The PDK used here is ASAP7 with modified .lib files: the timing, capacitance and power values were changed, while the .lef, .gds and wire RC files are unchanged. All results below are for the modified .lib, and differ from what the original PDK gives.

<file path="config.mk">
export PLATFORM = asap7
export DESIGN_NAME = ifid_hazard_stage_flat
export DESIGN_NICKNAME = d
export VERILOG_FILES = /design/src/rtl/ifid_hazard_stage_if.sv /design/src/rtl/ifid_hazard_stage.sv /design/src/flat_wrapper.sv
export SDC_FILE = /design/constraint.sdc
export NUM_CORES = 1
export LEC_CHECK = 0
export BC_NLDM_LIB_FILES = /design/modified/asap7sc7p5t_AO_RVT_FF_nldm_211120.lib /design/modified/asap7sc7p5t_INVBUF_RVT_FF_nldm_220122.lib /design/modified/asap7sc7p5t_OA_RVT_FF_nldm_211120.lib /design/modified/asap7sc7p5t_SIMPLE_RVT_FF_nldm_211120.lib /design/modified/asap7sc7p5t_SEQ_RVT_FF_nldm_220123.lib
export BUFFER_PORTS_ARGS = -buffer_cell BUFx3_ASAP7_75t_R
export CAP_MARGIN = 20
export CORE_MARGIN = 2.5
export CORE_UTILIZATION = 45
export CORNER = BC
export CTS_BUF_LIST = BUFx2_ASAP7_75t_R
export DETAILED_ROUTE_END_ITERATION = 16
export GPL_ROUTABILITY_DRIVEN = 0
export HOLD_SLACK_MARGIN = 5.0
export PLACE_DENSITY = 0.73
export SKIP_CTS_REPAIR_TIMING = 1
export SLEW_MARGIN = 20
export SYNTH_ARGS = -nofsm -noshare
export SYNTH_HDL_FRONTEND = slang
export SYNTH_SLANG_ARGS = --single-unit
</file>
<file path="constraint.sdc">
# times in ps, capacitances in fF
create_clock -name clk -period 330 [get_ports clk]
set_input_delay 33 -clock clk [delete_from_list [all_inputs] [get_ports clk]]
set_output_delay 33 -clock clk [all_outputs]
set_load 10 [all_outputs]
</file>
<file path="src/rtl/ifid_hazard_stage_if.sv">
// rtl/ifid_hazard_stage_if.sv - fetch/ID-EX/hazard bundle between the pipeline and the IF/ID stage
//
// Purpose: groups the fetch inputs, ID/EX feedback, hazard outputs and IF/ID
// register outputs of ifid_hazard_stage into one bundle.
// Ports (signals):
//   pc4_in, instr_in          fetched PC+4 and instruction word
//   idex_MemRead, idex_rt     load indication and destination held in ID/EX
//   branch_taken              branch resolved taken in EX this cycle
//   pc_write, ctrl_bubble     hazard controls (combinational)
//   ifid_pc4_out, ifid_instr_out, ifid_valid_out   registered IF/ID contents
//   stall_count, flush_count  saturating event counters
// Modports: master drives the fetch/EX side, slave is the IF/ID stage.
interface ifid_hazard_stage_if #(
    parameter int CNT_W = 16
);
    logic [31:0]      pc4_in;
    logic [31:0]      instr_in;
    logic             idex_MemRead;
    logic [4:0]       idex_rt;
    logic             branch_taken;
    logic             pc_write;
    logic             ctrl_bubble;
    logic [31:0]      ifid_pc4_out;
    logic [31:0]      ifid_instr_out;
    logic             ifid_valid_out;
    logic [CNT_W-1:0] stall_count;
    logic [CNT_W-1:0] flush_count;

    modport master (
        output pc4_in, instr_in, idex_MemRead, idex_rt, branch_taken,
        input  pc_write, ctrl_bubble, ifid_pc4_out, ifid_instr_out,
               ifid_valid_out, stall_count, flush_count
    );

    modport slave (
        input  pc4_in, instr_in, idex_MemRead, idex_rt, branch_taken,
        output pc_write, ctrl_bubble, ifid_pc4_out, ifid_instr_out,
               ifid_valid_out, stall_count, flush_count
    );
endinterface

</file>
<file path="src/rtl/ifid_hazard_stage.sv">
// rtl/ifid_hazard_stage.sv - IF/ID pipeline register with load-use stall and branch flush
//
// Purpose: holds the fetched PC+4/instruction for decode, stalls one cycle on a
// load-use hazard against the load in ID/EX, squashes the entry on a taken
// branch, and counts stall/flush cycles with saturating counters.
// Ports:
//   clk    rising-edge clock
//   reset  synchronous active-high reset
//   bus    ifid_hazard_stage_if slave modport (see interface header)
module ifid_hazard_stage #(
    parameter int CNT_W = 16
) (
    input  logic                 clk,
    input  logic                 reset,
    ifid_hazard_stage_if.slave   bus
);
    logic [31:0]      pc4_q, pc4_d;
    logic [31:0]      instr_q, instr_d;
    logic             valid_q, valid_d;
    logic [CNT_W-1:0] stall_cnt_q, stall_cnt_d;
    logic [CNT_W-1:0] flush_cnt_q, flush_cnt_d;

    logic [4:0]       rs_id;
    logic [4:0]       rt_id;
    logic             load_use;
    logic             pc_write;
    logic             ctrl_bubble;

    assign rs_id = instr_q[25:21];
    assign rt_id = instr_q[20:16];

    // $zero as load destination is never a hazard; a squashed entry never stalls.
    assign load_use = valid_q & bus.idex_MemRead & (bus.idex_rt != 5'd0)
                    & ((bus.idex_rt == rs_id) | (bus.idex_rt == rt_id));

    always_comb begin
        pc_write    = 1'b1;
        ctrl_bubble = 1'b0;
        pc4_d       = bus.pc4_in;
        instr_d     = bus.instr_in;
        valid_d     = 1'b1;
        stall_cnt_d = stall_cnt_q;
        flush_cnt_d = flush_cnt_q;

        if (reset) begin
            pc_write    = 1'b0;
            ctrl_bubble = 1'b1;
        end else if (bus.branch_taken) begin
            // Flush beats stall: the stalled instruction is on the wrong path anyway.
            ctrl_bubble = 1'b1;
            pc4_d       = 32'h0;
            instr_d     = 32'h0;
            valid_d     = 1'b0;
            if (flush_cnt_q != {CNT_W{1'b1}}) begin
                flush_cnt_d = flush_cnt_q + 1'b1;
            end
        end else if (load_use) begin
            pc_write    = 1'b0;
            ctrl_bubble = 1'b1;
            pc4_d       = pc4_q;
            instr_d     = instr_q;
            valid_d     = valid_q;
            if (stall_cnt_q != {CNT_W{1'b1}}) begin
                stall_cnt_d = stall_cnt_q + 1'b1;
            end
        end
    end

    always_ff @(posedge clk) begin
        if (reset) begin
            pc4_q       <= 32'h0;
            instr_q     <= 32'h0;
            valid_q     <= 1'b0;
            stall_cnt_q <= '0;
            flush_cnt_q <= '0;
        end else begin
            pc4_q       <= pc4_d;
            instr_q     <= instr_d;
            valid_q     <= valid_d;
            stall_cnt_q <= stall_cnt_d;
            flush_cnt_q <= flush_cnt_d;
        end
    end

    assign bus.pc_write       = pc_write;
    assign bus.ctrl_bubble    = ctrl_bubble;
    assign bus.ifid_pc4_out   = pc4_q;
    assign bus.ifid_instr_out = instr_q;
    assign bus.ifid_valid_out = valid_q;
    assign bus.stall_count    = stall_cnt_q;
    assign bus.flush_count    = flush_cnt_q;
endmodule

</file>
<file path="src/flat_wrapper.sv">
// flat-port wrapper written by rule: the top's interface ports become plain ports
module ifid_hazard_stage_flat 
#(
    parameter int CNT_W = 16
)
  (clk, reset, bus_pc4_in, bus_instr_in, bus_idex_MemRead, bus_idex_rt, bus_branch_taken, bus_pc_write, bus_ctrl_bubble, bus_ifid_pc4_out, bus_ifid_instr_out, bus_ifid_valid_out, bus_stall_count, bus_flush_count);
  ifid_hazard_stage_if #(.CNT_W(CNT_W)) bus_i ();
  input  logic clk;
  input  logic reset;
  input wire logic [$bits(bus_i.pc4_in)-1:0] bus_pc4_in;
  input wire logic [$bits(bus_i.instr_in)-1:0] bus_instr_in;
  input wire logic [$bits(bus_i.idex_MemRead)-1:0] bus_idex_MemRead;
  input wire logic [$bits(bus_i.idex_rt)-1:0] bus_idex_rt;
  input wire logic [$bits(bus_i.branch_taken)-1:0] bus_branch_taken;
  output wire logic [$bits(bus_i.pc_write)-1:0] bus_pc_write;
  output wire logic [$bits(bus_i.ctrl_bubble)-1:0] bus_ctrl_bubble;
  output wire logic [$bits(bus_i.ifid_pc4_out)-1:0] bus_ifid_pc4_out;
  output wire logic [$bits(bus_i.ifid_instr_out)-1:0] bus_ifid_instr_out;
  output wire logic [$bits(bus_i.ifid_valid_out)-1:0] bus_ifid_valid_out;
  output wire logic [$bits(bus_i.stall_count)-1:0] bus_stall_count;
  output wire logic [$bits(bus_i.flush_count)-1:0] bus_flush_count;
  assign bus_i.pc4_in = bus_pc4_in;
  assign bus_i.instr_in = bus_instr_in;
  assign bus_i.idex_MemRead = bus_idex_MemRead;
  assign bus_i.idex_rt = bus_idex_rt;
  assign bus_i.branch_taken = bus_branch_taken;
  assign bus_pc_write = bus_i.pc_write;
  assign bus_ctrl_bubble = bus_i.ctrl_bubble;
  assign bus_ifid_pc4_out = bus_i.ifid_pc4_out;
  assign bus_ifid_instr_out = bus_i.ifid_instr_out;
  assign bus_ifid_valid_out = bus_i.ifid_valid_out;
  assign bus_stall_count = bus_i.stall_count;
  assign bus_flush_count = bus_i.flush_count;
  ifid_hazard_stage #(.CNT_W(CNT_W)) u_core (.clk(clk), .reset(reset), .bus(bus_i));
endmodule
</file>
<file path="asap7_excerpts/config.mk">
# Some lines of asap7/config.mk
# The design's config.mk overrides what is set with ?=.
export DONT_USE_CELLS          = *x1p*_ASAP7* *xp*_ASAP7*
export DONT_USE_CELLS          += SDF* ICG*
export PLACE_DENSITY ?= 0.60
export MIN_ROUTING_LAYER       ?= M2
export MIN_CLK_ROUTING_LAYER   ?= M4
export MAX_ROUTING_LAYER       ?= M7
</file>
<file path="asap7_excerpts/tech.lef">
# Some lines of asap7/lef/asap7_tech_1x_201209.lef
LAYER M1
  TYPE ROUTING ;
  DIRECTION VERTICAL ;
  PITCH 0.036 ;
  WIDTH 0.018 ;
END M1
LAYER M2
  TYPE ROUTING ;
  DIRECTION HORIZONTAL ;
  WIDTH 0.018 ;
  PITCH 0.045 0.036 ;
END M2
LAYER M3
  TYPE ROUTING ;
  DIRECTION VERTICAL ;
  PITCH 0.036 ;
  WIDTH 0.018 ;
END M3
LAYER M4
  TYPE ROUTING ;
  DIRECTION HORIZONTAL ;
  PITCH 0.048 ;
  WIDTH 0.024 ;
END M4
LAYER M5
  TYPE ROUTING ;
  DIRECTION VERTICAL ;
  PITCH 0.048 ;
  WIDTH 0.024 ;
END M5
LAYER M6
  TYPE ROUTING ;
  DIRECTION HORIZONTAL ;
  PITCH 0.064 ;
  WIDTH 0.032 ;
END M6
LAYER M7
  TYPE ROUTING ;
  DIRECTION VERTICAL ;
  PITCH 0.064 ;
  WIDTH 0.032 ;
  TYPE ROUTING ;
  DIRECTION VERTICAL ;
END M7
# Some lines of asap7/lef/asap7sc7p5t_28_R_1x_220121a.lef
SITE asap7sc7p5t
  CLASS CORE ;
  SIZE 0.054 BY 0.270 ;
END asap7sc7p5t
</file>
<file path="asap7_excerpts/setRC.tcl">
# Some lines of asap7/setRC.tcl
# kohm/um and fF/um, for estimates until the routed wires are extracted.
set_layer_rc -layer M2 -resistance 4.62311E-02 -capacitance 1.84542E-01
set_layer_rc -layer M3 -resistance 3.63251E-02 -capacitance 1.53955E-01
set_layer_rc -layer M4 -resistance 2.03083E-02 -capacitance 1.89434E-01
set_layer_rc -layer M5 -resistance 1.93005E-02 -capacitance 1.71593E-01
set_layer_rc -layer M6 -resistance 1.18619E-02 -capacitance 1.76146E-01
set_layer_rc -layer M7 -resistance 1.25311E-02 -capacitance 1.47030E-01
set_wire_rc -signal -resistance 3.23151E-02 -capacitance 1.73323E-01
set_wire_rc -clock -resistance 5.13971E-02 -capacitance 1.44549E-01
</file>
<file path="asap7_excerpts/modified/cells.lib">
/* modified .lib: these are not the original PDK's values */
/* Excerpt of the modified library that the flow read. Cells: for some kinds of gate, the type with
   the most total area after synthesis of the first run. Some cells of the worst setup path after
   layout of the first run are included. Some of that path's arcs have their delay table, with only
   the index points near the path's slews and loads. Further tables are examples, with their first
   few index points only. All files have the units and conditions of the first. Everything else is
   left out. */
/* /design/modified/asap7sc7p5t_AO_RVT_FF_nldm_211120.lib (modified) */
library (asap7sc7p5t_AO_RVT_FF_nldm_211120) {
  delay_model : table_lookup;
  capacitive_load_unit (1,ff);
  leakage_power_unit : "1pW";
  time_unit : "1ps";
  voltage_unit : "1V";
  nom_voltage : 0.77;
  lu_table_template (delay_template_7x7_x1) {
    variable_1 : input_net_transition;
    variable_2 : total_output_net_capacitance;
  }
  cell (AO21x1_ASAP7_75t_R) {
    area : 0.08748;
    leakage_power () {
      value : 43.468;
    }
    pin (Y) {
      direction : output;
      function : "(A1 * A2) + (B)";
      timing () {
        related_pin : "A1";
        timing_sense : positive_unate;
        timing_type : combinational;
        cell_rise (delay_template_7x7_x1) {
          index_1 ("5, 10, 20");
          index_2 ("0.72, 1.44");
          values ( \
            "20.058, 23.7582", \
            "21.4862, 25.1925", \
            "23.8508, 27.6249" \
          );
        }
      }
    }
    pin (A1) {
      direction : input;
      capacitance : 0.694409;
    }
    pin (A2) {
      direction : input;
      capacitance : 0.710274;
    }
    pin (B) {
      direction : input;
      capacitance : 0.710599;
    }
  }
}
/* /design/modified/asap7sc7p5t_INVBUF_RVT_FF_nldm_220122.lib (modified) */
library (asap7sc7p5t_INVBUF_RVT_FF_nldm_211120) {
  lu_table_template (delay_template_7x7_x1) {
    variable_1 : input_net_transition;
    variable_2 : total_output_net_capacitance;
  }
  cell (BUFx2_ASAP7_75t_R) {
    area : 0.0729;
    leakage_power () {
      value : 67.8433;
    }
    pin (Y) {
      direction : output;
      function : "A";
    }
    pin (A) {
      direction : input;
      capacitance : 0.698221;
    }
  }
  cell (BUFx3_ASAP7_75t_R) {
    area : 0.08748;
    pin (Y) {
      direction : output;
      function : "A";
      timing () {
        related_pin : "A";
        timing_sense : positive_unate;
        timing_type : combinational;
        cell_rise (delay_template_7x7_x1) {
          index_1 ("40, 80");
          index_2 ("5.76, 11.52");
          values ( \
            "32.7223, 40.007", \
            "39.2617, 46.5742" \
          );
        }
      }
    }
    pin (A) {
      direction : input;
      capacitance : 0.839151;
    }
  }
  cell (INVx1_ASAP7_75t_R) {
    area : 0.04374;
    leakage_power () {
      value : 18.2651;
    }
    pin (Y) {
      direction : output;
      function : "!A";
      timing () {
        related_pin : "A";
        timing_sense : negative_unate;
        timing_type : combinational;
        cell_rise (delay_template_7x7_x1) {
          index_1 ("5, 10");
          index_2 ("0.72, 1.44, 2.88");
          values ( \
            "5.81731, 8.02926, 12.3606", \
            "7.47277, 9.91282, 14.2247" \
          );
        }
      }
    }
    pin (A) {
      direction : input;
      capacitance : 0.758925;
    }
  }
}
/* /design/modified/asap7sc7p5t_OA_RVT_FF_nldm_211120.lib (modified) */
library (asap7sc7p5t_OA_RVT_FF_nldm_211120) {
  lu_table_template (delay_template_7x7_x1) {
    variable_1 : input_net_transition;
    variable_2 : total_output_net_capacitance;
  }
  power_lut_template (power_template_7x7_x1) {
    variable_1 : input_transition_time;
    variable_2 : total_output_net_capacitance;
  }
  cell (OA211x2_ASAP7_75t_R) {
    area : 0.11664;
    leakage_power () {
      value : 76.909;
    }
    pin (Y) {
      direction : output;
      function : "(A1 * B * C) + (A2 * B * C)";
      internal_power () {
        related_pin : "C";
        when : "(!A1 * A2 * B)";
        rise_power (power_template_7x7_x1) {
          index_1 ("5, 10, 20");
          index_2 ("1.44, 2.88");
          values ( \
            "0.215265, 0.220893", \
            "0.213269, 0.218706", \
            "0.210791, 0.215384" \
          );
        }
      }
    }
    pin (A1) {
      direction : input;
      capacitance : 0.573636;
    }
    pin (A2) {
      direction : input;
      capacitance : 0.604644;
    }
    pin (B) {
      direction : input;
      capacitance : 0.463238;
    }
    pin (C) {
      direction : input;
      capacitance : 0.474097;
    }
  }
  cell (OAI21x1_ASAP7_75t_R) {
    area : 0.11664;
    pin (Y) {
      direction : output;
      function : "(!A1 * !A2) + (!B)";
      timing () {
        related_pin : "A1";
        timing_sense : negative_unate;
        timing_type : combinational;
        cell_fall (delay_template_7x7_x1) {
          index_1 ("20, 40");
          index_2 ("5.76, 11.52");
          values ( \
            "29.0016, 46.7469", \
            "34.2728, 52.9225" \
          );
        }
      }
    }
    pin (A1) {
      direction : input;
      capacitance : 1.31356;
    }
    pin (A2) {
      direction : input;
      capacitance : 1.14366;
    }
    pin (B) {
      direction : input;
      capacitance : 1.46162;
    }
  }
}
/* /design/modified/asap7sc7p5t_SIMPLE_RVT_FF_nldm_211120.lib (modified) */
library (asap7sc7p5t_SIMPLE_RVT_FF_nldm_250407) {
  lu_table_template (delay_template_7x7) {
    variable_1 : input_net_transition;
    variable_2 : total_output_net_capacitance;
  }
  power_lut_template (power_template_7x7) {
    variable_1 : input_transition_time;
    variable_2 : total_output_net_capacitance;
  }
  cell (AND3x1_ASAP7_75t_R) {
    area : 0.08748;
    cell_leakage_power : 41.9135;
    leakage_power () {
      value : 41.9135;
    }
    pin (Y) {
      direction : output;
      function : "(A * B * C)";
    }
    pin (A) {
      direction : input;
      capacitance : 0.914651;
    }
    pin (B) {
      direction : input;
      capacitance : 0.857426;
    }
    pin (C) {
      direction : input;
      capacitance : 0.903584;
    }
  }
  cell (AND5x2_ASAP7_75t_R) {
    area : 0.2916;
    pin (Y) {
      direction : output;
      function : "(A * B * C * D * E)";
      timing () {
        related_pin : "D";
        timing_sense : positive_unate;
        timing_type : combinational;
        cell_rise (delay_template_7x7) {
          index_1 ("10, 20");
          index_2 ("5.76, 11.52");
          values ( \
            "53.2447, 66.3978", \
            "55.5523, 68.7096" \
          );
        }
      }
    }
    pin (A) {
      direction : input;
      capacitance : 1.52128;
    }
    pin (B) {
      direction : input;
      capacitance : 1.45404;
    }
    pin (C) {
      direction : input;
      capacitance : 1.49855;
    }
    pin (D) {
      direction : input;
      capacitance : 1.45193;
    }
    pin (E) {
      direction : input;
      capacitance : 1.43552;
    }
  }
  cell (NAND2x1_ASAP7_75t_R) {
    area : 0.08748;
    cell_leakage_power : 29.9393;
    leakage_power () {
      value : 29.9393;
    }
    pin (Y) {
      direction : output;
      function : "(!A) + (!B)";
      timing () {
        related_pin : "B";
        timing_sense : negative_unate;
        timing_type : combinational;
        cell_rise (delay_template_7x7) {
          index_1 ("40, 80, 160");
          index_2 ("0.72, 1.44");
          values ( \
            "23.4603, 29.9024", \
            "32.1193, 40.6018", \
            "45.5008, 56.4142" \
          );
        }
      }
    }
    pin (A) {
      direction : input;
      capacitance : 1.4782;
    }
    pin (B) {
      direction : input;
      capacitance : 1.48035;
    }
  }
  cell (NOR2x1_ASAP7_75t_R) {
    area : 0.08748;
    cell_leakage_power : 27.065;
    leakage_power () {
      value : 27.065;
    }
    pin (Y) {
      direction : output;
      function : "(!A * !B)";
      timing () {
        related_pin : "A";
        timing_sense : negative_unate;
        timing_type : combinational;
        cell_rise (delay_template_7x7) {
          index_1 ("5, 10, 20");
          index_2 ("0.72, 1.44, 2.88");
          values ( \
            "7.68816, 9.82867, 14.0152", \
            "9.06912, 11.278, 15.4855", \
            "10.8482, 13.4818, 18.157" \
          );
        }
      }
    }
    pin (A) {
      direction : input;
      capacitance : 1.02407;
    }
    pin (B) {
      direction : input;
      capacitance : 1.03794;
    }
  }
  cell (OR2x2_ASAP7_75t_R) {
    area : 0.08748;
    cell_leakage_power : 66.2154;
    leakage_power () {
      value : 66.2154;
    }
    pin (Y) {
      direction : output;
      function : "(A) + (B)";
      timing () {
        related_pin : "A";
        timing_sense : positive_unate;
        timing_type : combinational;
        cell_rise (delay_template_7x7) {
          index_1 ("5, 10");
          index_2 ("1.44, 2.88, 5.76");
          values ( \
            "14.9979, 17.4709, 21.8307", \
            "16.6366, 19.1033, 23.4711" \
          );
        }
      }
      internal_power () {
        related_pin : "B";
        rise_power (power_template_7x7) {
          index_1 ("5, 10, 20");
          index_2 ("1.44, 2.88, 5.76");
          values ( \
            "0.307491, 0.322587, 0.336389", \
            "0.298651, 0.312978, 0.327693", \
            "0.287219, 0.296846, 0.309955" \
          );
        }
      }
    }
    pin (A) {
      direction : input;
      capacitance : 0.734872;
    }
    pin (B) {
      direction : input;
      capacitance : 0.732214;
    }
  }
  cell (XOR2x2_ASAP7_75t_R) {
    area : 0.16038;
    cell_leakage_power : 75.7056;
    leakage_power () {
      value : 75.7056;
    }
    pin (Y) {
      direction : output;
      function : "(A * !B) + (!A * B)";
      timing () {
        related_pin : "A";
        timing_sense : non_unate;
        timing_type : combinational;
        cell_rise (delay_template_7x7) {
          index_1 ("20, 40, 80");
          index_2 ("1.44, 2.88, 5.76");
          values ( \
            "31.9635, 35.018, 40.2072", \
            "36.4108, 39.4412, 44.6171", \
            "42.934, 45.9727, 51.1493" \
          );
        }
      }
    }
    pin (A) {
      direction : input;
      capacitance : 1.04562;
    }
    pin (B) {
      direction : input;
      capacitance : 1.13583;
    }
  }
}
/* /design/modified/asap7sc7p5t_SEQ_RVT_FF_nldm_220123.lib (modified) */
library (asap7sc7p5t_SEQ_RVT_FF_nldm_220123) {
  lu_table_template (delay_template_7x7) {
    variable_1 : input_net_transition;
    variable_2 : total_output_net_capacitance;
  }
  power_lut_template (passive_power_template_7x1) {
    variable_1 : input_transition_time;
  }
  cell (DFFHQNx1_ASAP7_75t_R) {
    area : 0.2916;
    leakage_power () {
      value : 93.4328;
    }
    pin (QN) {
      direction : output;
      function : "IQN";
      timing () {
        related_pin : "CLK";
        timing_sense : non_unate;
        timing_type : rising_edge;
        cell_rise (delay_template_7x7) {
          index_1 ("40, 80, 160");
          index_2 ("1.44, 2.88, 5.76");
          values ( \
            "47.1837, 52.8997, 62.4726", \
            "52.2486, 57.9658, 67.5401", \
            "58.8203, 64.5398, 74.1241" \
          );
        }
      }
    }
    pin (CLK) {
      direction : input;
      capacitance : 0.610752;
      internal_power () {
        when : "(!D * !QN)";
        fall_power (passive_power_template_7x1) {
          index_1 ("5, 10, 20");
          values ( \
            "0.401466, 0.398225, 0.395341" \
          );
        }
      }
    }
    pin (D) {
      direction : input;
      capacitance : 0.726979;
    }
    ff (IQN,IQNN) {
      clocked_on : "CLK";
      next_state : "!D";
    }
  }
}
</file>
(results with the modified .lib)
The excerpt's cells in the synthesized netlist of the first run
- cells by type (cell ; count ; total area (um^2)):
    DFFHQNx1 ; 97 ; 28.285
    OA211x2 ; 79 ; 9.215
    OR2x2 ; 71 ; 6.211
    INVx1 ; 102 ; 4.461
    BUFx2 ; 28 ; 2.041
    XOR2x2 ; 10 ; 1.604
    OAI21x1 ; 13 ; 1.516
    AO21x1 ; 14 ; 1.225
    AND3x1 ; 12 ; 1.050
    NOR2x1 ; 6 ; 0.525
    NAND2x1 ; 3 ; 0.262
    BUFx3 ; 2 ; 0.175
    other types (16) ; 62 ; 7.465
    all cells ; 499 ; 64.035

Slew, load and delay along the final worst setup path of the first run
Extracted parasitics: loads include the wires, and delays are computed at the effective capacitance, not at the whole load.
- kind: register to output
- launch clock arrival: 77.0 ps
- arcs (cell ; arc ; edges ; wire delay to the input (ps) ; input transition (ps) ; fanout ; load (fF) ; arc delay (ps)):
    DFFHQNx1 ; CLK->QN ; rise->rise ; 0.0 ; 52.1 ; 2 ; 2.33 ; 52.2
    XOR2x2 ; A->Y ; rise->rise ; 0.2 ; 24.0 ; 1 ; 1.79 ; 33.5
    AND5x2 ; D->Y ; rise->rise ; 0.2 ; 11.8 ; 2 ; 2.51 ; 46.1
    OAI21x1 ; A1->Y ; rise->fall ; 0.3 ; 21.8 ; 6 ; 7.04 ; 33.0
    NAND2x1 ; B->Y ; fall->rise ; 0.3 ; 59.7 ; 1 ; 1.06 ; 31.2
    BUFx3 ; A->Y ; rise->rise ; 0.1 ; 41.7 ; 1 ; 10.49 ; 38.2
- arrival time: 313.7 ps
- required time: 297.0 ps
- slack: -16.7 ps

(results with the modified .lib)
==> results of run 1 <==
cell usage after synthesis (3+ instances only):
| cell | number | area (µm²) |
|---|---|---|
| OR3x4_ASAP7_75t_R | 4 | 0.525 |
| DFFHQNx1_ASAP7_75t_R | 97 | 28.3 |
| OA211x2_ASAP7_75t_R | 79 | 9.21 |
| OR4x2_ASAP7_75t_R | 3 | 0.350 |
| OR3x1_ASAP7_75t_R | 9 | 0.787 |
| AND3x1_ASAP7_75t_R | 12 | 1.05 |
| AO21x1_ASAP7_75t_R | 14 | 1.22 |
| BUFx2_ASAP7_75t_R | 28 | 2.04 |
| OA21x2_ASAP7_75t_R | 8 | 0.816 |
| AOI211x1_ASAP7_75t_R | 3 | 0.525 |
| OR2x2_ASAP7_75t_R | 71 | 6.21 |
| NOR2x1_ASAP7_75t_R | 6 | 0.525 |
| NAND2x1_ASAP7_75t_R | 3 | 0.262 |
| OR5x1_ASAP7_75t_R | 9 | 1.05 |
| INVx1_ASAP7_75t_R | 102 | 4.46 |
| AO31x2_ASAP7_75t_R | 3 | 0.700 |
| XOR2x2_ASAP7_75t_R | 10 | 1.60 |
| AOI21x1_ASAP7_75t_R | 5 | 0.583 |
| AND5x1_ASAP7_75t_R | 3 | 0.350 |
| OAI21x1_ASAP7_75t_R | 13 | 1.52 |
| OR4x1_ASAP7_75t_R | 7 | 0.714 |
worst max-delay path, cell delays in order (launching register included):
cell	delay, ps
DFFHQNx1_ASAP7_75t_R	52
XOR2x2_ASAP7_75t_R	34
AND5x2_ASAP7_75t_R	46
OAI21x1_ASAP7_75t_R	33
NAND2x1_ASAP7_75t_R	31
BUFx3_ASAP7_75t_R	38
cells in the final DEF, fill, tap and decap left out, types with 2 or more instances in the layout:
cell,instances
AOI211x1_ASAP7_75t_R,3
AO31x2_ASAP7_75t_R,3
OR3x4_ASAP7_75t_R,4
AND3x1_ASAP7_75t_R,12
OR3x1_ASAP7_75t_R,9
OA211x2_ASAP7_75t_R,79
NAND2x1_ASAP7_75t_R,3
BUFx2_ASAP7_75t_R,77
DFFHQNx1_ASAP7_75t_R,97
OAI21x1_ASAP7_75t_R,13
INVx3_ASAP7_75t_R,4
AOI21x1_ASAP7_75t_R,5
XOR2x2_ASAP7_75t_R,10
AND2x2_ASAP7_75t_R,2
BUFx6f_ASAP7_75t_R,7
OR2x2_ASAP7_75t_R,71
OR4x1_ASAP7_75t_R,7
OR5x1_ASAP7_75t_R,9
OR4x2_ASAP7_75t_R,3
AO21x1_ASAP7_75t_R,14
INVx1_ASAP7_75t_R,102
BUFx3_ASAP7_75t_R,175
NOR2x1_ASAP7_75t_R,6
OA21x2_ASAP7_75t_R,8
AND5x2_ASAP7_75t_R,2
final timing paths:
kind | to | slack (ps) | depth (start not counted)
max | bus_ctrl_bubble | -17 | 5
min | u_core.bus.stall_count[15]$_SDFFE_PP0P_ | 16 | 4
max reg2reg | u_core.bus.ifid_pc4_out[7]$_SDFFE_PP0N_ | 4 | 6
min reg2reg | u_core.bus.stall_count[15]$_SDFFE_PP0P_ | 52 | 1
logic make-up after synthesis:
kind of cell    synth area share, %
xor+xnor                       2.76
simple gates                   19.4
buf+inv                        10.9
flops                          44.2
compound gates                 22.8
where the power goes:
group          internal (mW)  switching, mW  leakage [nW]
Sequential             0.252        0.00599          9.82
Combinational         0.0679          0.102          30.6
Clock                 0.0376          0.174         0.488
Total                  0.357          0.282          40.9
per-layer routing:
metal  vias up  track usage, %  part of all wire, %
M1        2116               -                    -
M2        2763            13.1                   32
M7           -               0                    0
M6           0               0                    0
M3         335            12.8                   46
M4         134            3.78                   12
M5           0            4.59                  9.4
state kept, by name, indices dropped and copies added (netlist names):
| signal | flops |
|---|---|
| u_core.bus.ifid_pc4_out | 32 |
| u_core.bus.flush_count | 16 |
| u_core.bus.ifid_valid_out | 1 |
| u_core.bus.stall_count | 16 |
| u_core.bus.ifid_instr_out | 32 |
cell type report:
type | count | area, µm² | share of cell area [%]
multi-input combinational | 268 | 29.1 | 33.6
sequential | 97 | 28.3 | 32.6
timing repair buffer | 250 | 21.3 | 24.5
inverter | 102 | 4.46 | 5.14
tap | 86 | 2.51 | 2.89
clock buffer | 9 | 0.656 | 0.756
clock inverter | 6 | 0.467 | 0.538
==> impl_metrics.json, run 1 <==
{
  "rr_startpoint": "u_core.bus.ifid_instr_out[17]$_SDFFE_PP0N_",
  "max_cap_violations": 0,
  "clkLatencyLatePin_ps": 77,
  "final.setup_skew_ps": 8.35,
  "violations": "setup timing",
  "critical_path_class": "flip-flop to output port",
  "drt_drc_violations_left": 0,
  "routed-wl-m3_um": 811,
  "area.growth.synth_to_final_pct": 35.5,
  "gr-usage-all-layers_pct": 6.93,
  "nets": 801,
  "startpoint_class_of_the_critical_path": "flip-flop",
  "post-place-ws_ps": 18.6,
  "timing.critical_path.required_ps": 297,
  "final-hold-violation-count": 0,
  "critical_path_peak_fanout": 6,
  "antenna_violating_nets_post_route": 0,
  "max-vdd-ir-drop_mv": 3.28,
  "min_from": "bus_branch_taken",
  "ys.flop_type": "DFFHQNx1_ASAP7_75t_R",
  "total_leakage_power_nw": 40.9,
  "clk_transition_reported_paths_ps": 53,
  "die-height_um": 16.9,
  "buffer_ports.inserted": 171,
  "wl_per_cell_um": 2.16,
  "start_util_pct": 46.4,
  "synthesis.area_um2": 64.0,
  "global_route.overflow_total": 0,
  "worst_slack_ps": -16.7,
  "detailroute.via_count": 5348,
  "num_io_pins": 172,
  "layout.core_utilization_pct": 62.9,
  "wire_length_of_the_first_global_routing_pass_um": 2510,
  "post_route_worst_hold_slack_ps": 16.2,
  "setup_viol": 2,
  "placed_cells_incl_taps": 732,
  "max_freq_mhz": 2880,
  "drive_gt1_share_pct": 61.3,
  "startpoint": "u_core.bus.ifid_instr_out[17]$_SDFFE_PP0N_",
  "routed_length_on_m4_um": 214,
  "cts_root_buf": "BUFx2_ASAP7_75t_R",
  "yosysSeqAreaShare_pct": 44.2,
  "synth-seq-cells": 97,
  "crit_path_end_kind": "output port",
  "htreeDepth": 3,
  "timing.final.max_slew_violations": 0,
  "fin_crit_sh_pct": 105,
  "drt_pre_antenna_iters": 3,
  "p_per_area_nw_per_um2": 7370,
  "power_mw": 0.639,
  "grt_max_degree": 55,
  "drt-vias-per-instance": 6.54,
  "stdcell_count": 818,
  "grt_pass1_vias": 4788,
  "final_std_cell_area_no_fill_um2": 86.8,
  "tritoncts.num_buffers": 9,
  "worst_endpoint_data_arrival_time_ps": 314,
  "core_um2": 138,
  "detail_route.iter0.violations": 106,
  "cts_tree": "built",
  "synth_cell_type_count": 28,
  "relSlewSlack_pct": 68.2,
  "outcome": "finished, violations left",
  "synth_fp_nets": 572,
  "tightest_slew_ps": 102,
  "fin_setup_tns_ps": -32.1,
  "syn_area_per_cell_um2": 0.128,
  "die-width_um": 16.9,
  "max-clock-path-buffers": 2,
  "postSynth.asyncResetShare_pct": 0,
  "die_ar_um2": 287,
  "clock_sinks": 97,
  "rows": 43,
  "syn_inst": 499,
  "dp_hpwl_um": 1320,
  "routed_length_on_m2_um": 570,
  "holdCritPathClass": "input port to flip-flop",
  "drt_wl_total_um": 1760,
  "rsz_0062_raised_after_global_routing": "true",
  "yosysWarningCount": 1,
  "n_fill_cell": 708,
  "post_dp_cell_area_um2": 80.0,
  "min_period_ps": 347,
  "n_antenna_cell": 0
}
No activity file was read; power rests on OpenSTA's default activity.
==> run 2: changes to the inputs <==
--- a/config.mk
+++ b/config.mk
@@ -5,17 +5,19 @@
 export SDC_FILE = /design/constraint.sdc
 export NUM_CORES = 1
 export LEC_CHECK = 0
+export ABC_AREA = 1
 export BC_NLDM_LIB_FILES = /design/modified/asap7sc7p5t_AO_RVT_FF_nldm_211120.lib /design/modified/asap7sc7p5t_INVBUF_RVT_FF_nldm_220122.lib /design/modified/asap7sc7p5t_OA_RVT_FF_nldm_211120.lib /design/modified/asap7sc7p5t_SIMPLE_RVT_FF_nldm_211120.lib /design/modified/asap7sc7p5t_SEQ_RVT_FF_nldm_220123.lib
 export BUFFER_PORTS_ARGS = -buffer_cell BUFx3_ASAP7_75t_R
 export CAP_MARGIN = 20
 export CORE_MARGIN = 2.5
 export CORE_UTILIZATION = 45
 export CORNER = BC
-export CTS_BUF_LIST = BUFx2_ASAP7_75t_R
+export CTS_BUF_LIST = BUFx8_ASAP7_75t_R
+export CTS_CLUSTER_SIZE = 30
 export DETAILED_ROUTE_END_ITERATION = 16
 export GPL_ROUTABILITY_DRIVEN = 0
 export HOLD_SLACK_MARGIN = 5.0
-export PLACE_DENSITY = 0.73
+export PLACE_DENSITY = 0.71
 export SKIP_CTS_REPAIR_TIMING = 1
 export SLEW_MARGIN = 20
 export SYNTH_ARGS = -nofsm -noshare
(results with the modified .lib)
==> run 2 against run 1 <==
The run now ends clean. Die area grew 14%. Fmax up 9.0%. Final area up 14%. Combinational power increased by 5%. Sequential cell count unchanged. Setup slack gained 29 ps. Clock-buffer cell count stayed put. Area after synthesis up 20%. Critical path depth up 4. Synthesized cell count grew 16%. Highest routed layer unchanged.
==> impl_metrics.json, run 2 <==
{
  "global_route.overflow_total": 0,
  "tightest_slew_ps": 165,
  "drt_drc_violations_left": 0,
  "drive_gt1_share_pct": 39.2,
  "synthesis.area_um2": 76.8,
  "postSynth.asyncResetShare_pct": 0,
  "fin_crit_sh_pct": 96.4,
  "post-place-ws_ps": 24.8,
  "synth_area_leader_cell": "DFFHQNx1_ASAP7_75t_R",
  "core_um2": 165,
  "grt_pass1_vias": 5041,
  "wire_length_of_the_first_global_routing_pass_um": 2700,
  "worst_endpoint_data_arrival_time_ps": 367,
  "clock_sinks": 97,
  "rsz_0062_raised_after_global_routing": "false",
  "fin_setup_tns_ps": 0,
  "die-width_um": 18.1,
  "max_cap_violations": 0,
  "start_util_pct": 46.5,
  "htreeDepth": 3,
  "max-clock-path-buffers": 2,
  "final-seq-area_um2": 28.3,
  "crit_path_end_kind": "flip-flop",
  "n_antenna_cell": 0,
  "max-vdd-ir-drop_mv": 2.77,
  "buffer_ports.inserted": 171,
  "rows": 47,
  "cts_root_buf": "BUFx8_ASAP7_75t_R",
  "timing.critical_path.required_ps": 379,
  "holdCritPathClass": "input port to flip-flop",
  "nets": 883,
  "detail_route.iter0.violations": 111,
  "top_cell_types_by_occurrence_after_synthesis": "INVx1_ASAP7_75t_R (119), DFFHQNx1_ASAP7_75t_R (97), NOR2x1_ASAP7_75t_R (84), OAI21x1_ASAP7_75t_R (75), AOI21x1_ASAP7_75t_R (68)",
  "ys.flop_type": "DFFHQNx1_ASAP7_75t_R",
  "die_ar_um2": 326,
  "n_fill_cell": 775,
  "total_leakage_power_nw": 38.8,
  "detailroute.via_count": 5402,
  "power_mw": 0.718,
  "yosysWarningCount": 1,
  "final.setup_skew_ps": 3.93,
  "layout.core_utilization_pct": 59.7,
  "synth_most_common_cell": "INVx1_ASAP7_75t_R",
  "p_per_area_nw_per_um2": 7290,
  "startpoint_class_of_the_critical_path": "flip-flop",
  "layout.cells.most_common_list": "BUFx3_ASAP7_75t_R (180), INVx1_ASAP7_75t_R (120), DFFHQNx1_ASAP7_75t_R (97)",
  "wl_per_cell_um": 1.99,
  "relSlewSlack_pct": 48.4,
  "drt_pre_antenna_iters": 2,
  "dp_hpwl_um": 1480,
  "syn_area_per_cell_um2": 0.133,
  "critical_path_class": "flip-flop to flip-flop",
  "post-synth-top-area-fraction_pct": 36.8,
  "final-hold-violation-count": 0,
  "area.growth.synth_to_final_pct": 28.4,
  "min_period_ps": 318,
  "synth_cell_type_count": 30,
  "critical_path_peak_fanout": 28,
  "yosysSeqAreaShare_pct": 36.8,
  "grt_max_degree": 45,
  "synth-seq-cells": 97,
  "worst_slack_ps": 12.0,
  "gr-usage-all-layers_pct": 6.55,
  "die-height_um": 18.1,
  "outcome": "complete, no violations",
  "timing.final.max_slew_violations": 0,
  "drt-vias-per-instance": 5.95,
  "multi_input_area_um2": 38.8,
  "most_common_library_cell_in_the_layout_ignoring_fill_and_taps": "BUFx3_ASAP7_75t_R",
  "num_io_pins": 172,
  "tritoncts.num_buffers": 9,
  "max_freq_mhz": 3150,
  "antenna_violating_nets_post_route": 0,
  "synth_top_cells_by_area": "DFFHQNx1_ASAP7_75t_R (37%), OAI21x1_ASAP7_75t_R (11%), AOI21x1_ASAP7_75t_R (10%)",
  "syn_inst": 579,
  "setup_viol": 0,
  "synth_fp_nets": 652,
  "drt_wl_total_um": 1810,
  "clkLatencyLatePin_ps": 61,
  "clk_transition_reported_paths_ps": 23,
  "cts_tree": "built"
}
[run 2: cell families after synthesis]
| logic type | share of synthesized area, % |
|---|---|
| AND/OR/NAND/NOR | 23.1 |
| AO/OA/AOI/OAI | 22.2 |
| flip-flops | 36.8 |
| XOR/XNOR | 5.03 |
| buffers and inverters | 12.8 |
[run 2: cell type report]
type                    count  area share (%)
repair buffers            250            21.4
flip-flops and latches     97            28.7
clock inverters             6           0.458
multi-input cells         327            39.3
inverters                 125            5.72
clock buffers               9            1.60
well taps                  94            2.78
[run 2: worst max-delay path, stage by stage (launching register included)]
cell and delay [ps]:
DFFHQNx1_ASAP7_75t_R 51, XNOR2x2_ASAP7_75t_R 34, OR3x1_ASAP7_75t_R 23, NOR2x1_ASAP7_75t_R 14, OAI21x1_ASAP7_75t_R 22, BUFx3_ASAP7_75t_R 29, INVx4_ASAP7_75t_R 11, BUFx3_ASAP7_75t_R 59
OAI21x1_ASAP7_75t_R 26, AOI21x1_ASAP7_75t_R 29
[run 2: path summary, 6_finish.rpt]
check	start	to	slack, ps	depth (start not counted)
max	u_core.bus.ifid_instr_out[24]$_SDFFE_PP0N_	u_core.bus.ifid_pc4_out[25]$_SDFFE_PP0N_	12	9
min	bus_pc4_in[20]	u_core.bus.ifid_pc4_out[20]$_SDFFE_PP0N_	14	4
max reg2reg	u_core.bus.ifid_instr_out[24]$_SDFFE_PP0N_	u_core.bus.ifid_pc4_out[25]$_SDFFE_PP0N_	12	9
min reg2reg	u_core.bus.ifid_pc4_out[10]$_SDFFE_PP0N_	u_core.bus.ifid_pc4_out[10]$_SDFFE_PP0N_	46	1
[run 2: routing by layer]
layer,up-vias,global-route usage [%],routed length [µm]
M7,-,0,0
M6,0,0,0
M5,0,2.89,123
M4,102,6.27,299
M3,299,11.4,781
M2,2759,12.1,605
M1,2242,-,-
[run 2: where the power goes]
group          switching, mW  internal (mW)
clock network          0.183         0.0932
logic                  0.119         0.0593
registers             0.0142          0.250
total                  0.316          0.402
[run 2: per-stage QoR]
step	hold WS, ps	instances	cell area [µm²]
after floorplan	44.1	579	76.8
after global placement	45.1	825	91.6
after detailed placement	45.6	825	91.6
after CTS	-4.65	840	93.6
after global routing	13.4	908	98.6
final	14.4	908	98.6
==> run 3: changes to the inputs <==
--- a/config.mk
+++ b/config.mk
@@ -5,7 +5,6 @@
 export SDC_FILE = /design/constraint.sdc
 export NUM_CORES = 1
 export LEC_CHECK = 0
-export ABC_AREA = 1
 export BC_NLDM_LIB_FILES = /design/modified/asap7sc7p5t_AO_RVT_FF_nldm_211120.lib /design/modified/asap7sc7p5t_INVBUF_RVT_FF_nldm_220122.lib /design/modified/asap7sc7p5t_OA_RVT_FF_nldm_211120.lib /design/modified/asap7sc7p5t_SIMPLE_RVT_FF_nldm_211120.lib /design/modified/asap7sc7p5t_SEQ_RVT_FF_nldm_220123.lib
 export BUFFER_PORTS_ARGS = -buffer_cell BUFx3_ASAP7_75t_R
 export CAP_MARGIN = 20
@@ -17,7 +16,7 @@
 export DETAILED_ROUTE_END_ITERATION = 16
 export GPL_ROUTABILITY_DRIVEN = 0
 export HOLD_SLACK_MARGIN = 5.0
-export PLACE_DENSITY = 0.71
+export PLACE_DENSITY = 0.73
 export SKIP_CTS_REPAIR_TIMING = 1
 export SLEW_MARGIN = 20
 export SYNTH_ARGS = -nofsm -noshare
(results with the modified .lib)
==> run 3 against run 2 <==
Die area down 12%. Highest routed layer is now M7. Sequential power down 3%. Non-clock buffer count down 67. Clock-buffer cell count up 1. Wire length down 6.4%. Largest cell class unchanged. Critical path depth down 4. Sequential share of layout area up 5.4 points. Final cell count down 17%.
==> impl_metrics.json, run 3 (synthesis results as in run 1) <==
{
  "antenna_violating_nets_post_route": 0,
  "layout.core_utilization_pct": 60.1,
  "layout.cells.most_common_list": "BUFx3_ASAP7_75t_R (175), INVx1_ASAP7_75t_R (102), DFFHQNx1_ASAP7_75t_R (97)",
  "max_cap_violations": 0,
  "max-clock-path-buffers": 2,
  "wl_per_cell_um": 2.26,
  "final-hold-violation-count": 0,
  "n_antenna_cell": 0,
  "crit_path_end_kind": "output port",
  "worst_endpoint_data_arrival_time_ps": 294,
  "clock_power_share_pct": 40.8,
  "critical_path_class": "flip-flop to output port",
  "cts_tree": "built",
  "tightest_slew_ps": 96.9,
  "worst_path_largest_cell_delay_ps": 47,
  "start_util_pct": 46.4,
  "tritoncts.num_buffers": 9,
  "most_common_library_cell_in_the_layout_ignoring_fill_and_taps": "BUFx3_ASAP7_75t_R",
  "num_io_pins": 172,
  "drt_wl_total_um": 1690,
  "final.setup_skew_ps": 5.02,
  "rows": 43,
  "drive_gt1_share_pct": 57.4,
  "die_ar_um2": 287,
  "logic_pwr_share_pct": 22.3,
  "p_sw_mw": 0.281,
  "area.growth.synth_to_final_pct": 29.5,
  "detail_route.iter0.violations": 121,
  "grt_max_degree": 55,
  "post-place-ws_ps": 18.6,
  "htreeDepth": 3,
  "timing.final.max_slew_violations": 0,
  "crit_path_top_delay_cell": "DFFHQNx1_ASAP7_75t_R",
  "total_leakage_power_nw": 39.5,
  "critical_path_cell_sequence": "XOR2x2 -> AND5x2 -> OAI21x1 -> NAND2x1 -> BUFx3",
  "buffer_ports.inserted": 171,
  "power.share.switching_pct": 40.7,
  "relSlewSlack_pct": 69.7,
  "p_per_area_nw_per_um2": 8340,
  "max-vdd-ir-drop_mv": 3.86,
  "cts_root_buf": "BUFx8_ASAP7_75t_R",
  "max_freq_mhz": 3060,
  "detailroute.via_count": 5078,
  "wire_length_of_the_first_global_routing_pass_um": 2510,
  "die-width_um": 16.9,
  "dp_hpwl_um": 1320,
  "die-height_um": 16.9,
  "drt_drc_violations_left": 0,
  "rsz_0062_raised_after_global_routing": "true",
  "setup_viol": 0,
  "nets": 734,
  "critical_path.n_buffers_inverters": 1,
  "p_seq_share_pct": 36.9,
  "drt-vias-per-instance": 6.76,
  "worst_slack_ps": 3.06,
  "clock_sinks": 97,
  "cp_top_family": "simple AND/OR/NAND/NOR gates",
  "grt_pass1_vias": 4798,
  "critical_path_peak_fanout": 6,
  "startpoint_class_of_the_critical_path": "flip-flop",
  "internal_power_mw": 0.411,
  "gr-usage-all-layers_pct": 6.92,
  "holdCritPathClass": "input port to flip-flop",
  "clk_transition_reported_paths_ps": 23,
  "timing.critical_path.required_ps": 297,
  "fin_crit_sh_pct": 99.1,
  "n_fill_cell": 761,
  "drt_pre_antenna_iters": 4,
  "fin_setup_tns_ps": 0,
  "outcome": "complete, no violations",
  "post_route_worst_hold_slack_ps": 13.1,
  "clkLatencyLatePin_ps": 63,
  "min_period_ps": 327,
  "global_route.overflow_total": 0,
  "core_um2": 138
}
## run 3: changes by cell type in the layout (fill, tap and decap cells not counted), sizes merged, moves of 9 or more
cell | previous run | this run
NOR2 | 92 | 6
OR5 | 0 | 9
OAI21 | 75 | 13
OR3 | 2 | 13
BUF | 259 | 193
OR2 | 0 | 72
NOR3 | 39 | 1
INV | 131 | 107
AND3 | 2 | 12
AO21 | 1 | 14
AOI21 | 68 | 5
XNOR2 | 11 | 1
OA211 | 0 | 79
## run 3: power by group through the flow
stage                     Clock, mW  Sequential, mW  Combinational [mW]
after floorplan                   0           0.264               0.108
after global placement            0           0.265               0.152
after detailed placement          0           0.265               0.153
after CTS                     0.286           0.256               0.154
after global routing          0.298           0.256               0.160
final                         0.282           0.255               0.155
## run 3: tightest hold or removal path, stage by stage
cell and delay [ps]:
BUFx2_ASAP7_75t_R 14, BUFx3_ASAP7_75t_R 27, AOI21x1_ASAP7_75t_R 15
## run 3: layout make-up
| class | instances | area [µm²] | area share [%] |
|---|---|---|---|
| clock buffers | 10 | 1.75 | 2.11 |
| clock inverters | 5 | 0.408 | 0.492 |
| inverters | 102 | 4.46 | 5.38 |
| multi-input cells | 268 | 29.1 | 35.1 |
| flip-flops and latches | 97 | 28.3 | 34.1 |
| well taps | 86 | 2.51 | 3.02 |
| repair buffers | 183 | 16.4 | 19.8 |
## run 3: per-layer routing
layer | part of all wire (%) | global-route usage, % | wire length, µm | vias to the layer above
M1 | - | - | - | 1982
M2 | 33 | 13.1 | 558 | 2598
M3 | 44 | 12.9 | 742 | 346
M4 | 13 | 3.82 | 213 | 144
M5 | 10 | 4.48 | 171 | 4
M6 | 0.059 | 0 | 1 | 4
M7 | 0.35 | 0 | 6 | -
## run 3: final timing paths
| path | start | to | slack, ps | cells past startpoint |
|---|---|---|---|---|
| hold / removal | reset | u_core.bus.stall_count[15]$_SDFFE_PP0P_ | 13 | 3 |
| setup / recovery | u_core.bus.ifid_instr_out[18]$_SDFFE_PP0N_ | bus_ctrl_bubble | 3 | 5 |
| setup reg to reg | u_core.bus.ifid_instr_out[18]$_SDFFE_PP0N_ | u_core.bus.ifid_pc4_out[7]$_SDFFE_PP0N_ | 17 | 6 |
| hold reg to reg | u_core.bus.stall_count[15]$_SDFFE_PP0P_ | u_core.bus.stall_count[15]$_SDFFE_PP0P_ | 50 | 1 |
## run 3: stage by stage
step	power [mW]	instance area, µm²	cells
2_1_floorplan	0.373	64.0	499
3_3_place_gp	0.417	80.0	732
3_5_place_dp	0.418	80.0	732
4_1_cts	0.695	82.2	747
5_1_grt	0.713	82.9	751
6_report	0.692	82.9	751
